--- config.mk ---
export PLATFORM = ihp-sg13g2
export DESIGN_NAME = debug_reg_bank
export DESIGN_NICKNAME = d
export VERILOG_FILES = /design/src/rtl/debug_pkg.sv /design/src/rtl/debug_wr_fifo.sv /design/src/rtl/debug_reg_bank.sv
export SDC_FILE = /design/constraint.sdc
export NUM_CORES = 2
export LEC_CHECK = 0
export ABC_AREA = 1
export BUFFER_PORTS_ARGS = -buffer_cell sg13g2_buf_2
export CORE_MARGIN = 17
export CORE_UTILIZATION = 46
export DETAILED_ROUTE_END_ITERATION = 6
export PLACE_DENSITY = 0.72
export SLEW_MARGIN = 10
export SYNTH_ARGS = -nofsm -noshare
export SYNTH_HDL_FRONTEND = slang
export SYNTH_HIERARCHICAL = 1
export SYNTH_SLANG_ARGS = --single-unit
export TNS_END_PERCENT = 100
--- constraint.sdc ---
create_clock -name clk -period 2.6 [get_ports clk]
set_clock_uncertainty 0.05 [all_clocks]
set_input_delay 0.65 -clock clk [delete_from_list [all_inputs] [get_ports clk]]
set_output_delay 0.65 -clock clk [all_outputs]
set_load 0.01 [all_outputs]
--- src/rtl/debug_pkg.sv ---
// Shared widths, fixed read-map addresses and small word-building helpers
// for the VGA debug register bank.
package debug_pkg;

    localparam int DBG_DATA_W = 32;
    localparam int DBG_ADDR_W = 7;
    localparam int FIFO_W     = DBG_ADDR_W + DBG_DATA_W;

    localparam logic [DBG_ADDR_W-1:0] ADDR_CYCLE  = 7'h7C;
    localparam logic [DBG_ADDR_W-1:0] ADDR_FRAME  = 7'h7D;
    localparam logic [DBG_ADDR_W-1:0] ADDR_STATUS = 7'h7E;
    localparam logic [DBG_ADDR_W-1:0] ADDR_ID     = 7'h7F;
    localparam logic [DBG_DATA_W-1:0] DBG_ID      = 32'hDEB6_0001;

    function automatic logic [7:0] sat_inc8(input logic [7:0] v);
        return (v == 8'hFF) ? v : v + 8'h01;
    endfunction

    function automatic logic [DBG_DATA_W-1:0] status_word(input logic [7:0] drops,
                                                          input logic [7:0] fill,
                                                          input logic       frz);
        return {drops, 8'h00, fill, 7'h00, frz};
    endfunction

endpackage

--- src/rtl/debug_wr_fifo.sv ---
// Synchronous show-ahead FIFO staging debug writes until the next drain window.
// Pointers carry one extra wrap bit so full and empty are distinguishable.
module debug_wr_fifo #(
    parameter int WIDTH = 39,
    parameter int DEPTH = 8,
    localparam int AW    = $clog2(DEPTH),
    localparam int PTR_W = AW + 1
) (
    input  logic             clk,
    input  logic             rstn,
    input  logic             push,
    input  logic             pop,
    input  logic             flush,
    input  logic [WIDTH-1:0] wr_data,
    output logic [WIDTH-1:0] rd_data,
    output logic             full,
    output logic             empty,
    output logic [PTR_W-1:0] count
);

    logic [WIDTH-1:0] mem_r [DEPTH];
    logic [PTR_W-1:0] wr_ptr_r;
    logic [PTR_W-1:0] rd_ptr_r;
    logic             do_push_s;
    logic             do_pop_s;

    assign full      = (wr_ptr_r[AW] != rd_ptr_r[AW]) && (wr_ptr_r[AW-1:0] == rd_ptr_r[AW-1:0]);
    assign empty     = (wr_ptr_r == rd_ptr_r);
    assign count     = wr_ptr_r - rd_ptr_r;
    assign do_push_s = push && !full && !flush;
    assign do_pop_s  = pop && !empty && !flush;
    assign rd_data   = mem_r[rd_ptr_r[AW-1:0]];

    // Pointer update; flush empties the queue without touching storage.
    always_ff @(posedge clk) begin
        if (!rstn) begin
            wr_ptr_r <= {PTR_W{1'b0}};
            rd_ptr_r <= {PTR_W{1'b0}};
        end else if (flush) begin
            wr_ptr_r <= {PTR_W{1'b0}};
            rd_ptr_r <= {PTR_W{1'b0}};
        end else begin
            if (do_push_s) wr_ptr_r <= wr_ptr_r + PTR_W'(1);
            if (do_pop_s)  rd_ptr_r <= rd_ptr_r + PTR_W'(1);
        end
    end

    // Entry storage.
    always_ff @(posedge clk) begin
        if (do_push_s) mem_r[wr_ptr_r[AW-1:0]] <= wr_data;
    end

endmodule

--- src/rtl/debug_reg_bank.sv ---
// Debug register bank for the VGA overlay: staged writes drain into the bank only
// during vertical sync, plus cycle/frame counters, status and ID words.
module debug_reg_bank
    import debug_pkg::*;
#(
    parameter int   NUM_REGS   = 32,
    parameter int   FIFO_DEPTH = 8,
    parameter logic VS_POL     = 1'b0
) (
    input  logic                  clk,
    input  logic                  rstn,
    input  logic                  wr_valid,
    output logic                  wr_ready,
    input  logic [DBG_ADDR_W-1:0] wr_addr,
    input  logic [DBG_DATA_W-1:0] wr_data,
    input  logic                  vs,
    input  logic                  freeze,
    input  logic                  clr,
    input  logic [DBG_ADDR_W-1:0] debug_addr,
    output logic [DBG_DATA_W-1:0] debug_data
);

    localparam int BANK_AW = (NUM_REGS > 1) ? $clog2(NUM_REGS) : 1;
    localparam int CNT_W   = $clog2(FIFO_DEPTH) + 1;
    localparam logic [DBG_ADDR_W-1:0] NUM_REGS_A = DBG_ADDR_W'(NUM_REGS);

    logic [DBG_DATA_W-1:0] bank_r [NUM_REGS];
    logic [FIFO_W-1:0]     fifo_dout_s;
    logic                  fifo_full_s;
    logic                  fifo_empty_s;
    logic [CNT_W-1:0]      fifo_count_s;
    logic                  push_s;
    logic                  pop_s;
    logic                  window_s;
    logic [DBG_ADDR_W-1:0] pop_addr_s;
    logic                  pop_hit_s;
    logic                  run_r;
    logic                  vs_q_r;
    logic [DBG_DATA_W-1:0] cycle_cnt_r;
    logic [DBG_DATA_W-1:0] frame_cnt_r;
    logic [7:0]            drop_cnt_r;
    logic [DBG_DATA_W-1:0] rd_mux_s;
    logic [DBG_DATA_W-1:0] debug_data_r;

    // run_r keeps wr_ready low until the first cycle after reset release.
    assign wr_ready   = run_r && !fifo_full_s;
    assign push_s     = wr_valid && wr_ready && !clr;
    assign window_s   = (vs == VS_POL) && !freeze;
    assign pop_s      = window_s && !fifo_empty_s && !clr;
    assign pop_addr_s = fifo_dout_s[FIFO_W-1:DBG_DATA_W];
    assign pop_hit_s  = (pop_addr_s < NUM_REGS_A);
    assign debug_data = debug_data_r;

    debug_wr_fifo #(
        .WIDTH (FIFO_W),
        .DEPTH (FIFO_DEPTH)
    ) u_fifo (
        .clk     (clk),
        .rstn    (rstn),
        .push    (push_s),
        .pop     (pop_s),
        .flush   (clr),
        .wr_data ({wr_addr, wr_data}),
        .rd_data (fifo_dout_s),
        .full    (fifo_full_s),
        .empty   (fifo_empty_s),
        .count   (fifo_count_s)
    );

    // Bank contents: cleared by reset or clr, written by each in-range popped entry.
    always_ff @(posedge clk) begin
        if (!rstn || clr) begin
            for (int i = 0; i < NUM_REGS; i++) bank_r[i] <= 32'h0;
        end else if (pop_s && pop_hit_s) begin
            bank_r[pop_addr_s[BANK_AW-1:0]] <= fifo_dout_s[DBG_DATA_W-1:0];
        end
    end

    // Saturating count of popped entries whose address is outside the bank.
    always_ff @(posedge clk) begin
        if (!rstn || clr) begin
            drop_cnt_r <= 8'h00;
        end else if (pop_s && !pop_hit_s) begin
            drop_cnt_r <= sat_inc8(drop_cnt_r);
        end
    end

    // Free-running counters and VSYNC edge tracking; clr leaves these alone.
    always_ff @(posedge clk) begin
        if (!rstn) begin
            run_r       <= 1'b0;
            vs_q_r      <= ~VS_POL;
            cycle_cnt_r <= 32'h0;
            frame_cnt_r <= 32'h0;
        end else begin
            run_r       <= 1'b1;
            vs_q_r      <= vs;
            cycle_cnt_r <= cycle_cnt_r + 32'h1;
            if ((vs_q_r != VS_POL) && (vs == VS_POL)) frame_cnt_r <= frame_cnt_r + 32'h1;
        end
    end

    // Read map.
    always_comb begin
        rd_mux_s = 32'h0;
        case (debug_addr)
            ADDR_CYCLE:  rd_mux_s = cycle_cnt_r;
            ADDR_FRAME:  rd_mux_s = frame_cnt_r;
            ADDR_STATUS: rd_mux_s = status_word(drop_cnt_r, 8'(fifo_count_s), freeze);
            ADDR_ID:     rd_mux_s = DBG_ID;
            default: begin
                if (debug_addr < NUM_REGS_A) rd_mux_s = bank_r[debug_addr[BANK_AW-1:0]];
                else                         rd_mux_s = 32'h0;
            end
        endcase
    end

    // Registered read data; a same-cycle bank write is seen on the following read.
    always_ff @(posedge clk) begin
        if (!rstn) debug_data_r <= 32'h0;
        else       debug_data_r <= rd_mux_s;
    end

endmodule

; ---- After elaboration in Yosys (flattened, before gate mapping)
; Memory sizes are Yosys's and may differ from the RTL's. A register that Yosys moved wholly into a read port is not among the register bits.
; Cells that the tools add are included.
[totals]
register_bits = 114
mem_bits_rw = 1336
in_bits = 52
out_inout_bits = 33
elab_cells = 68
mem_count = 2
[op_classes]
addsub = 6
n_lt_le_gt_ge = 2
n_eq_ne = 8
muxes = 15
bitwise = 3
n_reduce_logical = 24
[mem_list]
columns = name, depth, word_bits, read_ports, rd_clocked_by_memory_dff, write_ports, line_no
row1 = bank_r, 32, 32, 1, 0, 32, debug_reg_bank.sv:27  ; logic [DBG_DATA_W-1:0] bank_r [NUM_REGS];
row2 = u_fifo.mem_r, 8, 39, 1, 1, 1, debug_wr_fifo.sv:21  ; logic [WIDTH-1:0] mem_r [DEPTH];
[op_table]
columns = operator, n
row1 = one-hot mux 32 bit (4 select lines), 1
row2 = adder 32 x 1 -> 32 bit (second input constant), 2
row3 = two-way mux 32 bit, 2
row4 = OR reduction 32 bit, 1
row5 = equality test 7 bit (second input constant), 4
row6 = logical AND 1 bit, 14
row7 = < comparator 7 x 6 -> 1 bit (second input constant), 2
row8 = two-way mux 1 bit, 9
row9 = adder 4 x 1 -> 4 bit (second input constant), 2
row10 = adder 8 x 1 -> 8 bit (second input constant), 1
row11 = equality test 8 bit (second input constant), 1
row12 = logical NOT 1 bit, 6
row13 = two-way mux 3 bit, 2
row14 = two-way mux 5 bit, 1
row15 = equality test 4 bit, 1
row16 = subtractor 4 bit, 1
row17 = equality test 3 bit, 1
row18 = inverter 1 bit, 3
row19 = AND reduction 2 bit, 1
row20 = OR reduction 2 bit, 1
row21 = logical OR 1 bit, 1
row22 = inequality test 1 bit, 1

; ---- Depth between registers and ports, before layout
[logic_depth]
ltp_word = 10
mapped_depth = 26
depth_no_buf = 25

; ---- Cells and area by module
; Netlist, hierarchy kept.
[by_module_without_submodules]
columns = module, n_inst, cells_each, area_per_inst_um2, seq_area_each_um2
row1 = debug_reg_bank, 1, 5269, 90627.1, 55357.3
row2 = debug_wr_fifo, 1, 1882, 29066.7, 15823.4

; ---- Worst setup path before layout
; No wires, ideal clock.
[synth_timing]
path_type = input -> register
start = input port vs
end = register frame_cnt_r[31]
setup_time_ps = 119
t_arrival_ps = 2601
required_time_ps = 2431
setup_slack_ps = -171
path_stages = 17
n_path_buf = 1
cell_sequence = inv_8 nand2_2 nor2_2 nand4_1 nor3_2 nand4_1 nor3_2 nand4_1 buf_4 nor3_2 nand4_1 nor3_2 nand4_1 nor3_2 nand3_1 nand2_2 nor2b_2
[synth_between]
elab_chain_len = 2
[synth_lines]
columns = element, line_no
row1 = start: declaration, debug_reg_bank.sv:16  ; input logic vs,
row2 = inverter 1 bit, debug_reg_bank.sv:99  ; if ((vs_q_r != VS_POL) && (vs == VS_POL)) frame_cnt_r <= frame_cnt_r + 32'h1;
row3 = logical AND 1 bit, debug_reg_bank.sv:99
row4 = end signal: assignment, debug_reg_bank.sv:99
row5 = end: declaration, debug_reg_bank.sv:40  ; logic [DBG_DATA_W-1:0] frame_cnt_r;
; No other way between the ends.
; A chain may end at the register's enable or synchronous reset.

; ---- Worst setup path in the final report
[layout_timing]
start = register cycle_cnt_r[1]
end = register cycle_cnt_r[28]
[layout_between]
elab_chain_len = 1
[layout_lines]
columns = element, line_no
row1 = start: declaration, debug_reg_bank.sv:39  ; logic [DBG_DATA_W-1:0] cycle_cnt_r;
row2 = start signal: assignment, debug_reg_bank.sv:98  ; cycle_cnt_r <= cycle_cnt_r + 32'h1;
row3 = adder 32 x 1 -> 32 bit, debug_reg_bank.sv:98
; No other way between the ends.

==> summary.md <==
| Metric | Value |
|---|---|
| Status | finished, violations left |
| Via count | 58900 |
| Sinks on Clock Net | approximately 1500 |
| Final hold violations | 0 |
| Initial antenna violation count | 2 |
| Crit path from | cycle_cnt_r[1]$_SDFF_PN0_ |
| Critical path arrival | ~2.8 ns |
| Worst slew margin | roughly 80% |
| Worst path required time | ~2.9 ns |
| Total iterations of the first detailed-routing run | 5 |
| Max-fanout violation count | 2 |
| Remaining DRCs | 0 |
| Netlist Area Pre-Place | between 100000 and 150000 µm² |
| Critical R2R Launch | cycle_cnt_r[1]$_SDFF_PN0_ |
| Ys Warns | 4 |
| CTS buffer count | roughly 230 |
| Initial drt markers | around 4000 |
| Least-Margin Pin Slew | approximately 0.55 ns |
| Pwr Total | about 54 mW |
| P_leak | around 7700 nW |
| RSZ-0062 raised after global routing | yes |
| Final Cycle Share | a little over nine tenths |
| Area Overhead vs Synth | 26.09% |
| Clock latency on the worst-skew pair | around 0.44 ns |
| Max Fclk | ~0.4 GHz |
| Gr usage total | between 10% and 20% |
| Final setup violation count | 0 |
| Clock-pin slew on the worst setup and hold paths | ~0.02 ns |
| CP max FO | 5 |
| Gpl congestion | between 0.4 and 0.5 |
| Nets | slightly below 10000 |
| #FFs+latches synth | between 1000 and 1500 |
| Cells after Synth | 7151 |
| Number of port buffers | 84 |
| First-pass GRT wire length | approximately 440000 µm |
| Peak supply drop | ~0.018 V |
| Cell area power density | between 300 and 400 nW/µm² |
| TritonCTS clock tree | done |
| Die Width | between 500 and 600 µm |
| Num tapcells | 0 |
| Synth cell types | 32 |
| CP endpoint kind | register |
| H-tree Lvls | 5 |
| Critical path startpoint category | register |
| Initial core utilization | between 40% and 50% |
| Core Rows | roughly 130 |
| Avg WL per Cell | 31.29 µm |
| Io pins | 85 |
| WL final | roughly 300000 µm |
| Clk buf depth | 4 |
| Vias in the first global route | 58290 |
| Slew Viols, Final | 0 |
| Pin count of the biggest net entering global routing | 17 |
| Final Non-Filler Cells | 9567 |
| Cells after DPL | approximately 9300 |
| Die footprint | between 200000 and 300000 µm² |
| Total gr overflow | 0 |
| Vias/cell | between 6 and 7 |
| Final min period | ~2.5 ns |
| Share of cells above drive strength 1 | approximately a tenth |
| DP HPWL | between 200000 and 250000 µm |
| Final ANT Viol Nets | 0 |
| Die Height | approximately 540 µm |
| Failing checks | fanout limit |
| Clk root buf | buf_16 |
| WS Path Type | reg2reg |
| Hold WC Path Type | reg2reg |
| Max-cap check violation count | 0 |
| Syn Area/Cell | roughly 17 µm² |
| Core Box Area | approximately 260000 µm² |
| Hold Crit Start | u_fifo/mem_r[2][12]$_DFFE_PP_ |
| Sequential fraction of the synthesis area | roughly three fifths |
-- Yosys cell counts --
cell type | n | area [µm²]
tiehi | 2 | 14.52
nand4_1 | 115 | 1252
nor3_2 | 9 | 147.0
nand3_1 | 219 | 1987
nand2b_1 | 3 | 27.22
inv_8 | 1 | 18.14
nor3_1 | 96 | 870.9
nor2b_2 | 7 | 88.91
mux2_1 | 39 | 707.6
a221oi_1 | 81 | 1176
and3_1 | 2 | 25.40
nor2b_1 | 20 | 181.4
xnor2_1 | 7 | 101.6
nor4_1 | 12 | 130.6
xor2_1 | 3 | 43.55
a22oi_1 | 393 | 4263
buf_4 | 8 | 116.1
buf_2 | 45 | 408.2
dfrbpq_1 | 1453 | 71180
o21ai_1 | 1440 | 13060
buf_8 | 12 | 283.0
nor2_2 | 6 | 65.32
nor2_1 | 256 | 1858
a21oi_1 | 267 | 2422
a21o_1 | 74 | 939.9
buf_1 | 608 | 4413
inv_2 | 1 | 7.258
inv_1 | 268 | 1459
nand3b_1 | 8 | 101.6
nand2_2 | 6 | 65.32
and2_1 | 6 | 54.43
nand2_1 | 1684 | 12220
-- placed cells by master (no fill, tap or decap), drive strengths merged, types with 81 or more instances in the layout --
master and count:
a21oi 267, a221oi 81, a22oi 393, buf 1633
dfrbpq 1453, inv 270, nand2 1690, nand3 219
nand4 115, nor2 262, nor3 105, o21ai 1440
tiehi 1453
-- routing by layer --
| metal | vias up | routed length, µm | global-route usage, % |
|---|---|---|---|
| Metal5 | - | 558 | 0.05121 |
| Metal3 | 2282 | 132700 | 20.53 |
| Metal4 | 36 | 21410 | 1.308 |
| Metal1 | 29080 | - | - |
| Metal2 | 27500 | 144700 | 29.84 |
-- critical path, cell delays in order (launching register included) --
cell and delay [ns]:
dfrbpq_2 0.20, nand2_2 0.06, nor2b_2 0.07, nand2_2 0.07, nor2b_2 0.08, nand2_2 0.07, nor2b_2 0.08, nand2_2 0.09
nor3_2 0.12, nand4_1 0.16, nor3_2 0.14, nand4_1 0.21, nor2_2 0.12, nand3_1 0.11, nor3_2 0.09, nand3b_1 0.20
nor3_2 0.20, buf_1 0.12, nand2_1 0.06, a21oi_2 0.07
-- power breakdown --
group | internal [mW] | total [mW] | switching, mW
logic | 0.894 | 3.16 | 2.26
clock network | 13.5 | 20.4 | 6.86
registers | 30.5 | 30.5 | 0.0510
-- per-stage QoR --
step	instance area [µm²]	hold slack, ns	setup TNS [ns]	setup slack [ns]	util [%]
6_report	150900	0.2355	0	0.1010	58.46
5_1_grt	150900	0.2369	-0.2586	-0.06225	58.46
4_1_cts	150700	0.2179	0	0.002211	58.35
3_5_place_dp	139600	0.2287	-1.552	-0.2401	54.08
3_3_place_gp	139600	0.2249	-1.384	-0.3097	54.07
2_1_floorplan	130200	0.2087	-0.3646	-0.1706	-
-- final cells by class --
| type | count | area (µm²) |
|---|---|---|
| fill | 13260 | 107300 |
| sequential | 1453 | 71180 |
| multi-input combinational | 4753 | 41940 |
| timing repair buffer | 1391 | 14770 |
| clock buffer | 242 | 10960 |
| tie | 1453 | 10550 |
| inverter | 270 | 1513 |
| antenna | 5 | 27.22 |
-- kinds of logic (layout without fill, tap and decap cells) --
logic type / Yosys count / after routing / share of synthesized area [%]
XOR/XNOR: 10 / 10 / 0.1213
AO/OA/AOI/OAI: 2255 / 2255 / 18.27
flip-flops: 1453 / 1453 / 59.47
multiplexers: 39 / 39 / 0.5912
AND/OR/NAND/NOR: 2449 / 2449 / 15.94
other: 2 / 1458 / 0.01213
buffers and inverters: 943 / 1903 / 5.601
-- flip-flops by register name (all words and copies together), names as in the netlist, named ones only --
register and cells:
bank_r 1024, u_fifo/mem_r 312, cycle_cnt_r 32, debug_data 32, frame_cnt_r 32, drop_cnt_r 8, u_fifo/rd_ptr_r 4, u_fifo/wr_ptr_r 4
run_r 1, vs_q_r 1
-- what timing repair did --
action	in CTS	in global routing
setup buffers	4	14
resized for setup	14	41
pin swaps	3	12
endpoints found under the setup margin	199	760
hold buffers	0	0
-- final timing paths --
kind	to	slack (ns)	cells past startpoint
max	cycle_cnt_r[28]$_SDFF_PN0_	0.10	19
min	u_fifo/mem_r[2][12]$_DFFE_PP_	0.24	2
max reg2reg	cycle_cnt_r[28]$_SDFF_PN0_	0.10	19
min reg2reg	u_fifo/mem_r[2][12]$_DFFE_PP_	0.24	2
Note: power is estimated with default switching activity, not from simulation.
